===== src/rtl/pipelined_adder_pkg.sv =====
// Shared constants for the slice-pipelined adder.
package pipelined_adder_pkg;

    // Width of one ripple-carry slice; one slice is added per pipeline stage.
    localparam int SLICE_W = 8;

    // Default slice count, giving a 32-bit adder with four-cycle latency.
    localparam int NUM_SLICES_DEFAULT = 4;

endpackage : pipelined_adder_pkg


===== src/rtl/RCA_8bit.sv =====
// Single ripple-carry adder slice: {C_out, sum} = A_in + B_in + C_in.
module RCA_8bit
    import pipelined_adder_pkg::*;
(
    output logic [SLICE_W-1:0] sum,
    output logic               C_out,
    input  logic [SLICE_W-1:0] A_in,
    input  logic [SLICE_W-1:0] B_in,
    input  logic               C_in
);

    logic [SLICE_W:0] carry;

    // Ripple the carry bit by bit through the slice.
    always_comb begin
        // NOTE: blocking assignments here, so each bit sees the carry just computed for the bit below it.
        carry[0] = C_in;
        sum      = '0;
        for (int i = 0; i < SLICE_W; i++) begin
            sum[i]       = A_in[i] ^ B_in[i] ^ carry[i];
            carry[i + 1] = (A_in[i] & B_in[i]) | (carry[i] & (A_in[i] ^ B_in[i]));
        end
        C_out = carry[SLICE_W];
    end

endmodule : RCA_8bit


===== src/rtl/pipelined_adder_32bit.sv =====
// Slice-pipelined adder with valid/ready handshake on both sides.
// Stage k adds slice k using the carry registered by stage k-1; operand
// slices travel down the pipeline until their stage, and finished low
// slices ride along so the whole sum leaves the last stage together.
// The whole pipeline freezes while the result is held by the consumer.
// Requires NUM_SLICES >= 2.
module pipelined_adder_32bit
    import pipelined_adder_pkg::*;
#(
    parameter int NUM_SLICES = NUM_SLICES_DEFAULT
) (
    input  logic                          clk,
    input  logic                          rst,
    input  logic [SLICE_W*NUM_SLICES-1:0] A_in,
    input  logic [SLICE_W*NUM_SLICES-1:0] B_in,
    input  logic                          C_in,
    input  logic                          in_valid,
    output logic                          in_ready,
    output logic [SLICE_W*NUM_SLICES-1:0] sum,
    output logic                          C_out,
    output logic                          overflow,
    output logic                          out_valid,
    input  logic                          out_ready
);

    localparam int W    = SLICE_W * NUM_SLICES;
    localparam int LAST = NUM_SLICES - 1;

    // Operands are only needed by stages that still have a slice to add.
    logic [W-1:0]          a_q [NUM_SLICES-1];
    logic [W-1:0]          a_d [NUM_SLICES-1];
    logic [W-1:0]          b_q [NUM_SLICES-1];
    logic [W-1:0]          b_d [NUM_SLICES-1];
    logic [W-1:0]          s_q [NUM_SLICES];
    logic [W-1:0]          s_d [NUM_SLICES];
    logic [NUM_SLICES-1:0] c_q, c_d;
    logic [NUM_SLICES-1:0] v_q, v_d;
    logic                  ovf_q, ovf_d;
    logic                  stall;

    logic [SLICE_W-1:0]    rca_a  [NUM_SLICES];
    logic [SLICE_W-1:0]    rca_b  [NUM_SLICES];
    logic [SLICE_W-1:0]    rca_s  [NUM_SLICES];
    logic [NUM_SLICES-1:0] rca_ci;
    logic [NUM_SLICES-1:0] rca_co;

    for (genvar k = 0; k < NUM_SLICES; k++) begin : g_stage
        if (k == 0) begin : g_first
            assign rca_a[k]  = A_in[SLICE_W-1:0];
            assign rca_b[k]  = B_in[SLICE_W-1:0];
            assign rca_ci[k] = C_in;
        end else begin : g_rest
            assign rca_a[k]  = a_q[k-1][k*SLICE_W +: SLICE_W];
            assign rca_b[k]  = b_q[k-1][k*SLICE_W +: SLICE_W];
            assign rca_ci[k] = c_q[k-1];
        end

        RCA_8bit u_rca (
            .sum   (rca_s[k]),
            .C_out (rca_co[k]),
            .A_in  (rca_a[k]),
            .B_in  (rca_b[k]),
            .C_in  (rca_ci[k])
        );
    end

    // Advance every stage by one unless the held result blocks the pipe.
    always_comb begin
        // NOTE: every next-state variable gets its hold value first, so no path leaves it unassigned and no latch is inferred.
        stall = v_q[LAST] & ~out_ready;
        a_d   = a_q;
        b_d   = b_q;
        s_d   = s_q;
        c_d   = c_q;
        v_d   = v_q;
        ovf_d = ovf_q;

        if (!stall) begin
            a_d[0]                 = A_in;
            b_d[0]                 = B_in;
            s_d[0]                 = '0;
            s_d[0][SLICE_W-1:0]    = rca_s[0];
            c_d[0]                 = rca_co[0];
            v_d[0]                 = in_valid;

            for (int k = 1; k < LAST; k++) begin
                a_d[k] = a_q[k-1];
                b_d[k] = b_q[k-1];
            end

            for (int k = 1; k < NUM_SLICES; k++) begin
                s_d[k]                        = s_q[k-1];
                s_d[k][k*SLICE_W +: SLICE_W]  = rca_s[k];
                c_d[k]                        = rca_co[k];
                v_d[k]                        = v_q[k-1];
            end

            // Carry into the MSB is recovered from the MSB sum bit.
            ovf_d = (rca_a[LAST][SLICE_W-1] ^ rca_b[LAST][SLICE_W-1] ^ rca_s[LAST][SLICE_W-1])
                    ^ rca_co[LAST];
        end
    end

    // Pipeline registers; reset discards everything in flight.
    always_ff @(posedge clk) begin
        if (rst) begin
            // NOTE: the data registers are cleared too, so sum/C_out/overflow read zero straight out of reset.
            a_q   <= '{default: '0};
            b_q   <= '{default: '0};
            s_q   <= '{default: '0};
            c_q   <= '0;
            v_q   <= '0;
            ovf_q <= 1'b0;
        end else begin
            a_q   <= a_d;
            b_q   <= b_d;
            s_q   <= s_d;
            c_q   <= c_d;
            v_q   <= v_d;
            ovf_q <= ovf_d;
        end
    end

    assign in_ready  = ~stall;
    assign sum       = s_q[LAST];
    assign C_out     = c_q[LAST];
    assign overflow  = ovf_q;
    assign out_valid = v_q[LAST];

endmodule : pipelined_adder_32bit


===== config.mk =====
export PLATFORM = ihp-sg13g2
export DESIGN_NAME = pipelined_adder_32bit
export DESIGN_NICKNAME = d
export VERILOG_FILES = /design/src/rtl/pipelined_adder_pkg.sv /design/src/rtl/RCA_8bit.sv /design/src/rtl/pipelined_adder_32bit.sv
export SDC_FILE = /design/constraint.sdc
export NUM_CORES = 1
export LEC_CHECK = 0
export ABC_AREA = 0
export ABC_CLOCK_PERIOD_IN_PS = 3300
export BUFFER_PORTS_ARGS = -buffer_cell sg13g2_buf_2
export CORE_MARGIN = 25
export CORE_UTILIZATION = 50
export DETAILED_ROUTE_END_ITERATION = 8
export PLACE_DENSITY = 0.74
export SLEW_MARGIN = 20
export SYNTH_ARGS = -nofsm -noshare
export SYNTH_HDL_FRONTEND = slang
export SYNTH_SLANG_ARGS = --single-unit

===== constraint.sdc =====
create_clock -name clk -period 3.3 [get_ports clk]
set_clock_uncertainty 0.15 [all_clocks]
set_input_delay 0.33 -clock clk [delete_from_list [all_inputs] [get_ports clk]]
set_output_delay 0.33 -clock clk [all_outputs]
set_load 0.1 [all_outputs]

# Word-level counts from Yosys, hierarchy flattened
# Index checks and enable logic that the tools add are counted.
# word_totals
register_bits	281
input_bits	69
out_inout_bits	36
word_cells	178
# op_classes
bitwise_logic	165
# ops
cell	n
$xor 1x1->1	66
$and 1x1->1	65
$or 1x1->1	32
$not 1->1	2

# Longest topological paths before layout
# Gate-level depths: netlist (run 1).
# logic_depth
depth_word	18
depth_mapped	9
ltp_nobuf	7

# By module
# A second synthesis (run 1) with hierarchy kept.
# hier_totals
cells_unflattened	1115
hier_area_um2	20103.2
# by_module_without_submodules
module	n_inst	cells_per_inst	area_per_inst_um2	seq_area_each_um2
pipelined_adder_32bit	1	839	17229.5	9062.9
RCA_8bit	4	69	718.4	0.0

# Worst setup path after synthesis (run 1)
# OpenSTA, ideal clock, no wires.
# synth_path
kind	flip-flop to output port
start	register v_q[3]
end	output port in_ready
arrival_time_ns	1.260
required_time_ns	2.820
slack_ns	1.560
path_stages_with_launch	6
n_path_buf	3
cell_sequence	dfrbpq_1 -> nor2b_1 -> buf_2 -> inv_2 -> buf_1 -> buf_1
# synth_between
elab_chain_len	2
# synth_rtl
item	line_no	text
from (decl)	pipelined_adder_32bit.sv:37	logic [NUM_SLICES-1:0] v_q, v_d;
from (signal assigned)	pipelined_adder_32bit.sv:119	v_q <= v_d;
$and 1x1->1	pipelined_adder_32bit.sv:70	stall = v_q[LAST] & ~out_ready;
$not 1->1	pipelined_adder_32bit.sv:124	assign in_ready = ~stall;
to (decl)	pipelined_adder_32bit.sv:18	output logic in_ready,
# Every way passes these cells.

# Worst setup path in the final report (run 1)
# layout_path
start	register v_q[3]
end	register a_q[58] in the netlist's numbering
# layout_between
elab_chain_len	1
# layout_rtl
item	line_no	text
$and 1x1->1	pipelined_adder_32bit.sv:70	
to (signal assigned)	pipelined_adder_32bit.sv:108	a_q <= '{default: '0};
to (signal assigned)	pipelined_adder_32bit.sv:115	a_q <= a_d;
to (decl)	pipelined_adder_32bit.sv:30	logic [W-1:0] a_q [NUM_SLICES-1];
# Every way passes these cells.
# A chain may end at the register's enable or synchronous reset.

==> results.py, run 1 <==
metrics = {
    "outcome": {
        "outcome": "finished with violations",
        "violations": "fanout limit",
    },
    "place": {
        "postPlaceCellArea_mm2": 0.0186,
        "globalplace.congestion": 0.513,
        "dp_slack_ps": 1130,
        "hpwl_um": 22700,
        "io_buffer_count": 104,
    },
    "floorplanning": {
        "pin_count": 105,
        "core_area_mm2": 0.0321,
        "fp-row-count": 47,
        "die_y_um": 232,
        "tap_cells": 0,
        "dieArea_mm2": 0.0536,
        "die_x_um": 232,
        "start_util": 0.512,
    },
    "grt": {
        "antenna_found_initial": 0,
        "grt_pass1_wl_um": 48600,
        "track_usage": 0.0751,
        "grt_overflow_total": 0,
        "grt_pass1_vias": 7754,
        "grt_max_degree": 17,
    },
    "synth": {
        "synth_area_mm2": 0.0165,
        "ys_seq_area_frac": 0.550,
        "synth_top_area_share": 0.550,
        "yosysUniqueCellTypes": 30,
        "yosysMostFrequentCell": "nand2_1",
        "syn_area_per_cell_um2": 15.6,
        "syn_inst": 1059,
        "ys_ff_latch": 185,
        "synthTopCellsByArea": "dfrbpq_1 55%, nand2_1 16%, a21oi_1 10%",
        "yosys.area.top_type": "dfrbpq_1",
        "synth_common_cells": "352 x nand2_1, 186 x a21oi_1, 185 x dfrbpq_1, 95 x buf_1, 53 x nor2_1",
        "yosys_warnings": 1,
        "ys.flop_type": "dfrbpq_1",
    },
    "setup_path": {
        "cp-start-kind": "flip-flop",
        "worstPathMaxFanout": 8,
        "crit-reg2reg-launch": "v_q[3]",
        "cp-end-kind": "flip-flop",
        "arrival_ps": 2100,
        "r2r_slack_ps": 1290,
        "crit_required_ps": 3390,
        "startpoint": "v_q[3]",
        "crit_type": "flip-flop to flip-flop",
    },
    "timing": {
        "setup_viol": 0,
        "timing.fmax_mhz": 497,
        "period_needed_ps": 2010,
        "fin_crit_sh": 0.609,
        "fin_setup_tns_ps": 0,
        "drv_fanout": 1,
        "final-hold-violation-count": 0,
        "setup_slack_ps": 1290,
        "relSlewSlack": 0.865,
        "rsz0062_at_grt": "false",
        "drv_slew": 0,
        "worst_slew_pin_slew_ps": 339,
    },
    "clock_tree": {
        "tritoncts": "done",
        "ctsLongestPathBuffers": 3,
        "cts_buffers": 49,
        "cts.sinks": 185,
        "clk_transition_reported_paths_ps": 30,
        "htree_levels": 5,
        "cts-root-buf": "buf_8",
        "clock_latency_ps": 370,
    },
    "worst_hold_path": {
        "min_from": "B_in[24]",
        "holdCritPathClass": "input port to flip-flop",
    },
    "detailed_routing": {
        "first_iter_violations": 339,
        "drc": 0,
        "via_count": 7555,
        "detail_route.vias_per_cell": 5.27,
        "post_drt_wl_per_cell_um": 21.1,
        "totalWireLength_um": 30200,
        "drtAntennaViolNets": 0,
        "dr.pass1.iters": 6,
    },
    "layout": {
        "drive_gt1_frac": 0.110,
        "syn_to_final_growth_pct": 27.0,
        "diodes": 0,
        "stdcell_area_mm2": 0.0209,
        "nets": 1497,
    },
    "run": {
        "drv_cap": 0,
    },
    "power": {
        "p_leak_nw": 830,
        "p_per_area_mw_per_mm2": 273,
        "ir_worst_vdd_uv": 4020,
    },
}
==> cells by family (layout without fill, tap and decap cells) <==
logic type / after synthesis / in the layout / synth area share
compound gates: 225 / 225 / 0.126
xor+xnor: 61 / 61 / 0.0538
mux: 1 / 1 / 0.00110
other cells: 1 / 185 / 0.000441
simple gates: 473 / 473 / 0.219
flops: 185 / 185 / 0.550
buf+inv: 113 / 303 / 0.0500
==> layout make-up <==
cell class / instances / area [µm²]
multi-input cells: 760 / 6580
repair buffers: 237 / 2340
clock inverters: 7 / 38.1
fillers: 1606 / 11200
tie cells: 185 / 1340
clock buffers: 49 / 1500
inverters: 10 / 56.2
flip-flops and latches: 185 / 9060
==> through the flow <==
stage                     utilization  hold WS, ps  cells  power, mW
after floorplan                     -          110   1243       3.46
after global placement          0.579          123   1330       3.55
after detailed placement        0.579          126   1330       3.56
after CTS                       0.649         2.15   1430       5.73
after global routing            0.651         8.92   1433       5.88
final                           0.651         14.3   1433       5.71
==> repair_timing <==
action,CTS,global route
resized for setup,0,0
endpoints found under the setup margin,0,0
hold endpoints to repair,46,3
hold buffers,44,3
setup buffers,0,0
==> path summary, 6_finish.rpt <==
kind                                 end  depth (start not counted)
worst max-delay path             a_q[58]                          9
worst min-delay path             b_q[88]                          3
worst max register to register   a_q[58]                          9
worst min register to register  overflow                          2
==> where the power goes <==
part	internal (mW)	switching, mW	total, mW
Clock	1.44	0.693	2.14
Sequential	3.17	0.0492	3.22
Combinational	0.142	0.209	0.350
Total	4.76	0.951	5.71
==> registers in the layout (all words and copies together) (netlist names) <==
name	count
a_q	48
b_q	48
c_q	4
overflow	1
s_q	48
sum	32
v_q	4
==> routing by layer <==
layer / GRT usage / wire, µm / up-vias
Metal2: 0.191 / 16600 / 3330
Metal3: 0.117 / 13000 / 98
Metal1: - / - / 4123
Metal5: 0 / 11 / -
Metal4: 0 / 602 / 4
==> critical path: stages (launching register included) <==
cell and delay [ps]:
dfrbpq_1 180, nor2b_1 260, buf_1 220, buf_1 180, buf_1 170, buf_1 210, buf_1 180, buf_1 170
nand2_1 80, a21oi_1 80
==> layout by cell type (no fill, tap or decap) <==
cell and n:
buf_16 16, or2_1 11, a21o_1 1, a21oi_1 186, dfrbpq_1 185, xnor2_1 48, a21o_2 1, buf_8 33
nand2b_1 3, nor2b_1 3, nor2_2 2, a22oi_1 6, or3_1 3, buf_2 104, nand3_1 17, xor2_1 13
buf_1 86, and4_1 4, inv_2 1, nor3_1 16, o21ai_1 29, mux2_1 1, and3_2 1, nor2_1 53
a221oi_1 2, nand4_1 1, nand2_1 352, nor4_1 2, tiehi 185, and2_1 5, inv_1 16, dlygate4sd3_1 47
No activity file was read; power rests on OpenSTA's default activity.
==> run 2: changes to the inputs <==
--- a/config.mk
+++ b/config.mk
@@ -5,8 +5,8 @@
 export SDC_FILE = /design/constraint.sdc
 export NUM_CORES = 1
 export LEC_CHECK = 0
-export ABC_AREA = 0
-export ABC_CLOCK_PERIOD_IN_PS = 3300
+export ABC_AREA = 1
+export ABC_CLOCK_PERIOD_IN_PS = 2000
 export BUFFER_PORTS_ARGS = -buffer_cell sg13g2_buf_2
 export CORE_MARGIN = 25
 export CORE_UTILIZATION = 50
==> constraint.sdc (replaced) <==
create_clock -name clk -period 2 [get_ports clk]
set_clock_uncertainty 0.15 [all_clocks]
set_input_delay 0.2 -clock clk [delete_from_list [all_inputs] [get_ports clk]]
set_output_delay 0.2 -clock clk [all_outputs]
set_load 0.1 [all_outputs]
==> run 2 against run 1 <==
Net effect:
- the run still ends with fanout limit unresolved
- wire length is 8.9% lower
- hold slack improved by 4.4 ps
- sequential cell count unchanged
- critical endpoint is now v_q[0]
- utilization grew 2.3 points
- cell count decreased by 6.4%
- register-to-register slack lost 1100 ps
- via count shrank 11%
- highest routed layer is now Metal4
- combinational power increased by 110%
- sequential power rose by 67%
- largest cell class unchanged
- power rose by 69%
- clock power grew 64%
- worst setup slack worse by 1200 ps
==> results.py, run 2 <==
metrics = {
    "setup_path": {
        "crit-reg2reg-launch": "v_q[3]",
        "arrival_ps": 1990,
        "crit_required_ps": 2110,
        "rr_endpoint": "c_q[0]",
        "cp_num_buf_inv": 6,
        "r2r_slack_ps": 170,
        "worst_path_max_delay_cell": "dlygate4sd3_1",
        "r2r_cells": 7,
        "worstPathMaxFanout": 8,
        "cp-end-kind": "flip-flop",
        "crit_path_frequent_cell": "dlygate4sd3_1",
        "cp_num_cells": 8,
        "cp-start-kind": "input port",
        "startpoint": "rst",
        "crit_chain": "dlygate4sd3_1 > buf_2 > inv_1 > buf_2 > o21ai_1 > dlygate4sd3_1 > a21oi_1 > dlygate4sd3_1",
        "max_stage_delay_ps": 410,
        "crit_family": "buffers and inverters",
        "crit_type": "input port to flip-flop",
    },
    "detailed_routing": {
        "totalWireLength_um": 27500,
        "via_count": 6751,
        "dr.pass1.iters": 4,
        "drtAntennaViolNets": 0,
        "post_drt_wl_per_cell_um": 20.5,
        "first_iter_violations": 223,
        "drc": 0,
        "detail_route.vias_per_cell": 5.03,
    },
    "clock_tree": {
        "cts_buffers": 49,
        "htree_levels": 5,
        "ctsLongestPathBuffers": 3,
        "clock_latency_ps": 370,
        "cts-root-buf": "buf_8",
        "cts.sinks": 185,
        "clk_transition_reported_paths_ps": 30,
        "tritoncts": "done",
    },
    "place": {
        "dp_slack_ps": 391,
        "globalplace.congestion": 0.504,
        "io_buffer_count": 104,
        "hpwl_um": 21000,
        "dp_cells": 1219,
        "postPlaceCellArea_mm2": 0.0179,
    },
    "worst_hold_path": {
        "min_from": "A_in[3]",
        "hold_end": "s_q[100]",
        "hold_depth": 5,
        "holdCritPathClass": "input port to flip-flop",
    },
    "outcome": {
        "violations": "fanout limit",
        "outcome": "finished with violations",
    },
    "layout": {
        "reg_top3": "a_q: 48 flops, b_q: 48 flops, s_q: 48 flops",
        "diodes": 0,
        "final_common_cell": "o21ai_1",
        "nets": 1405,
        "fin_util": 0.673,
        "stdcell_area_mm2": 0.0206,
        "layout_common_cells": "188 x o21ai_1, 186 x a21oi_1, 185 x dfrbpq_1, 185 x tiehi, 117 x inv_1",
        "drive_gt1_frac": 0.169,
        "final_cells": 1341,
        "syn_to_final_growth_pct": 32.4,
    },
    "power": {
        "sequentialPowerShare": 0.558,
        "p_leak_nw": 771,
        "internal_power_mw": 7.99,
        "power.switching_mw": 1.66,
        "clkPwrFrac": 0.364,
        "p_per_area_mw_per_mm2": 469,
        "combPwrFrac": 0.078,
        "swShare": 0.172,
        "ir_worst_vdd_uv": 5320,
    },
    "synth": {
        "syn_area_per_cell_um2": 16.8,
        "yosysMostFrequentCell": "o21ai_1",
        "synth_area_mm2": 0.0155,
        "ys.flop_type": "dfrbpq_1",
        "yosys.area.top_type": "dfrbpq_1",
        "synthTopCellsByArea": "dfrbpq_1 58%, o21ai_1 11%, a21oi_1 11%",
        "synth_top_area_share": 0.583,
        "syn_inst": 924,
        "yosysUniqueCellTypes": 15,
        "ys_seq_area_frac": 0.583,
        "ys_ff_latch": 185,
        "synth_common_cells": "188 x o21ai_1, 186 x a21oi_1, 185 x dfrbpq_1, 110 x inv_1, 93 x buf_1",
        "yosys_warnings": 1,
    },
    "timing": {
        "period_needed_ps": 1890,
        "drv_fanout": 1,
        "setup_slack_ps": 111,
        "drv_slew": 0,
        "setup_viol": 0,
        "fin_crit_sh": 0.944,
        "final-hold-violation-count": 0,
        "rsz0062_at_grt": "false",
        "relSlewSlack": 0.898,
        "fin_setup_tns_ps": 0,
        "worst_slew_pin_slew_ps": 255,
        "timing.fmax_mhz": 529,
    },
    "floorplanning": {
        "dieArea_mm2": 0.0512,
        "pin_count": 105,
        "tap_cells": 0,
        "start_util": 0.509,
        "fp-row-count": 46,
        "die_x_um": 226,
        "core_area_mm2": 0.0305,
        "die_y_um": 226,
    },
    "grt": {
        "grt_overflow_total": 0,
        "grt_pass1_wl_um": 43400,
        "antenna_found_initial": 0,
        "track_usage": 0.0726,
        "grt_max_degree": 17,
        "grt_pass1_vias": 7061,
    },
    "run": {
        "drv_cap": 0,
    },
}
## run 2: repair_timing
action,4_1_cts,5_1_grt
gates resized for setup,0,2
setup buffers,0,0
hold endpoints to repair,56,0
hold buffers,66,0
setup endpoints to repair,0,2
## run 2: logic make-up (layout without fill, tap and decap cells)
family                    Yosys count  in the layout  share of synthesized area
other                               1            185                   0.000467
DFF                               185            185                      0.583
xor gates and xnor gates           55             55                     0.0514
AOI/OAI and AO/OA                 376            376                      0.220
buffers and inverters             203            436                     0.0820
and+or+nand+nor                   104            104                     0.0626
## run 2: through the flow
| step | power [mW] | hold WS, ps |
|---|---|---|
| 2_1_floorplan | 5.89 | 103 |
| 3_3_place_gp | 6.06 | 126 |
| 3_5_place_dp | 6.08 | 129 |
| 4_1_cts | 9.69 | 7.04 |
| 5_1_grt | 9.95 | 21.9 |
| 6_report | 9.65 | 18.7 |
## run 2: worst max path at each step
stage                         end
after floorplan           s_q[32]
after global placement    a_q[83]
after detailed placement  b_q[84]
after CTS                  c_q[0]
after global routing       v_q[0]
final                      v_q[0]
## run 2: power by group through the flow
stage,Sequential [mW],Clock [mW],Combinational [mW]
after global placement,5.42,0,0.635
final,5.39,3.51,0.751
after floorplan,5.41,0,0.480
after detailed placement,5.43,0,0.647
after global routing,5.40,3.72,0.829
after CTS,5.39,3.56,0.744
## run 2: final cells by class
class	count	area [µm²]
Fill cell	1441	9980
Sequential cell	185	9060
Tie cell	185	1340
Clock buffer	49	1500
Clock inverter	7	38.1
Multi-Input combinational cell	535	5200
Inverter	110	599
Timing Repair Buffer	270	2830
## run 2: tightest hold or removal path: stages
cell and delay, ps:
buf_2 60, nand2_1 60, nand2_2 50, xnor2_1 80, a21oi_1 50
## run 2: metal layers
| metal | up-vias | GRT usage | wire length, µm |
|---|---|---|---|
| Metal2 | 2881 | 0.173 | 14600 |
| Metal4 | 0 | 0 | 288 |
| Metal1 | 3813 | - | - |
| Metal5 | - | 0 | 0 |
| Metal3 | 57 | 0.122 | 12600 |
==> run 3: changes to the inputs <==
--- a/config.mk
+++ b/config.mk
@@ -9,9 +9,11 @@
 export ABC_CLOCK_PERIOD_IN_PS = 2000
 export BUFFER_PORTS_ARGS = -buffer_cell sg13g2_buf_2
 export CORE_MARGIN = 25
-export CORE_UTILIZATION = 50
+export CORE_UTILIZATION = 55
 export DETAILED_ROUTE_END_ITERATION = 8
-export PLACE_DENSITY = 0.74
+export MAX_ROUTING_LAYER = Metal4
+export PLACE_DENSITY = 0.8
+export REMOVE_ABC_BUFFERS = 1
 export SLEW_MARGIN = 20
 export SYNTH_ARGS = -nofsm -noshare
 export SYNTH_HDL_FRONTEND = slang
==> run 3 against run 2 <==
Net effect:
- the run still ends with fanout limit unresolved
- maximum frequency increased by 2.7%
- combinational power up 0.8%
- highest routed layer unchanged
- wire length increased by 0.44%
- utilization up 6.7 points
- hold slack hardly changed
- global-route usage increased by 3.6 points
- sequential power hardly changed
- largest power group unchanged
==> results.py, run 3 (synthesized netlist as in run 2, its figures left out) <==
metrics = {
    "place": {
        "globalplace.congestion": 0.647,
        "hpwl_um": 19900,
        "dp_cells": 1218,
        "io_buffer_count": 104,
    },
    "grt": {
        "grt_overflow_total": 0,
        "grt_pass1_wl_um": 44700,
        "track_usage": 0.109,
        "grt_max_degree": 17,
        "grt_pass1_vias": 7203,
        "antenna_found_initial": 0,
    },
    "layout": {
        "layout_common_cells": "188 x o21ai_1, 186 x a21oi_1, 185 x dfrbpq_1, 185 x tiehi, 116 x inv_1",
        "final_common_cell": "o21ai_1",
        "diodes": 0,
        "fin_util": 0.741,
        "nets": 1409,
        "drive_gt1_frac": 0.165,
        "reg_top3": "a_q: 48 flops, b_q: 48 flops, s_q: 48 flops",
        "syn_to_final_growth_pct": 32.8,
        "final_cells": 1345,
    },
    "detailed_routing": {
        "detail_route.vias_per_cell": 5.08,
        "top_layer": "Metal4",
        "wl_metal3_um": 10600,
        "drc": 0,
        "drtAntennaViolNets": 0,
        "via_count": 6839,
        "first_iter_violations": 302,
        "wl_metal4_um": 518,
        "dr.pass1.iters": 4,
        "wl_metal2_um": 16500,
        "totalWireLength_um": 27600,
        "post_drt_wl_per_cell_um": 20.5,
    },
    "timing": {
        "period_needed_ps": 1840,
        "drv_fanout": 1,
        "timing.hold.ws_ps": 18.9,
        "drv_slew": 0,
        "final-hold-violation-count": 0,
        "setup_viol": 0,
        "fin_crit_sh": 0.919,
        "timing.fmax_mhz": 544,
        "rsz0062_at_grt": "false",
        "worst_slew_pin_slew_ps": 262,
        "relSlewSlack": 0.896,
    },
    "setup_path": {
        "worst_path_max_delay_cell": "nor2b_1",
        "arrival_ps": 1490,
        "crit_required_ps": 1650,
        "r2r_cells": 7,
        "cp_num_cells": 5,
        "crit_chain": "nor2b_1 > inv_2 > buf_1 > buf_1 > buf_16",
        "crit_path_frequent_cell": "buf_1",
        "crit_type": "flip-flop to primary output",
        "crit_family": "buffers and inverters",
        "max_stage_delay_ps": 250,
        "cp_num_buf_inv": 4,
        "cp-end-kind": "primary output",
        "cp-start-kind": "flip-flop",
        "worstPathMaxFanout": 8,
    },
    "power": {
        "p_leak_nw": 607,
        "ir_worst_vdd_uv": 10100,
        "sequentialPowerShare": 0.558,
        "p_total_mw": 9.66,
        "swShare": 0.173,
        "power.switching_mw": 1.67,
        "p_per_area_mw_per_mm2": 468,
        "combPwrFrac": 0.078,
        "internal_power_mw": 7.99,
        "clkPwrFrac": 0.364,
    },
    "outcome": {
        "outcome": "finished with violations",
        "violations": "fanout limit",
    },
    "worst_hold_path": {
        "hold_depth": 5,
        "holdCritPathClass": "input port to flip-flop",
    },
    "clock_tree": {
        "clk_transition_reported_paths_ps": 30,
        "htree_levels": 5,
        "clock_latency_ps": 380,
        "tritoncts": "done",
        "ctsLongestPathBuffers": 3,
        "cts_buffers": 49,
        "cts-root-buf": "buf_8",
        "cts.sinks": 185,
    },
    "floorplanning": {
        "die_y_um": 218,
        "start_util": 0.558,
        "dieArea_mm2": 0.0476,
        "pin_count": 105,
        "fp-row-count": 44,
        "core_area_mm2": 0.0279,
        "die_x_um": 218,
        "tap_cells": 0,
    },
    "run": {
        "drv_cap": 0,
    },
}
## run 3: cell count changes in the layout (fill, tap and decap cells not counted)
| cell | previous run | this run |
|---|---|---|
| inv_2 | 0 | 1 |
| inv_1 | 117 | 116 |
| buf_1 | 84 | 88 |
| buf_16 | 16 | 17 |
| nor2b_1 | 4 | 5 |
| buf_2 | 116 | 112 |
| nor2b_2 | 1 | 0 |
| buf_8 | 36 | 34 |
| dlygate4sd3_1 | 66 | 71 |
## run 3: layout make-up
class / count / area [µm²]
Sequential cell: 185 / 9060
Fill cell: 1192 / 7220
Multi-Input combinational cell: 535 / 5190
Timing Repair Buffer: 274 / 2900
Clock buffer: 49 / 1500
Tie cell: 185 / 1340
Inverter: 110 / 601
Clock inverter: 7 / 38.1
## run 3: power by group through the flow
stage | Clock [mW] | Combinational [mW] | Sequential (mW)
3_5_place_dp | 0 | 0.636 | 5.43
2_1_floorplan | 0 | 0.394 | 5.54
4_1_cts | 3.57 | 0.743 | 5.39
6_report | 3.52 | 0.757 | 5.39
5_1_grt | 3.73 | 0.834 | 5.40
3_3_place_gp | 0 | 0.618 | 5.42
## run 3: what timing repair did
action                     4_1_cts  5_1_grt
hold endpoints to repair        59        0
gates resized for setup          0        1
setup endpoints to repair        0        1
hold buffers                    71        0
setup buffers                    0        0
## run 3: final timing paths
path            from       end  slack (ps)
min reg2reg  sum[20]   sum[20]         130
max reg2reg   v_q[3]    c_q[0]         220
max           v_q[3]  in_ready         160
min          A_in[2]   s_q[99]          20
## run 3: worst register-to-register path, delay by kind of cell, from the launching register on
kind                   cells  stage delay [ps]
flip-flops                 1              180
AO/OA/AOI/OAI              2              140
AND/OR/NAND/NOR            1              250
buffers and inverters      4              930
## run 3: routing by layer
| layer | up-vias | track usage |
|---|---|---|
| Metal1 | 3816 | - |
| Metal2 | 2950 | 0.217 |
| Metal4 | 0 | 0.000828 |
| Metal3 | 73 | 0.109 |
| Metal5 | - | - |
## run 3: through the flow
stage               worst slack, ps  cell area (µm²)  TNS (ps)
finish                          162            20600         0
CTS                            42.0            20600         0
floorplan                     -8300            16200  -1043750
global route                   20.8            20600         0
global placement                439            17900         0
detailed placement              381            17900         0
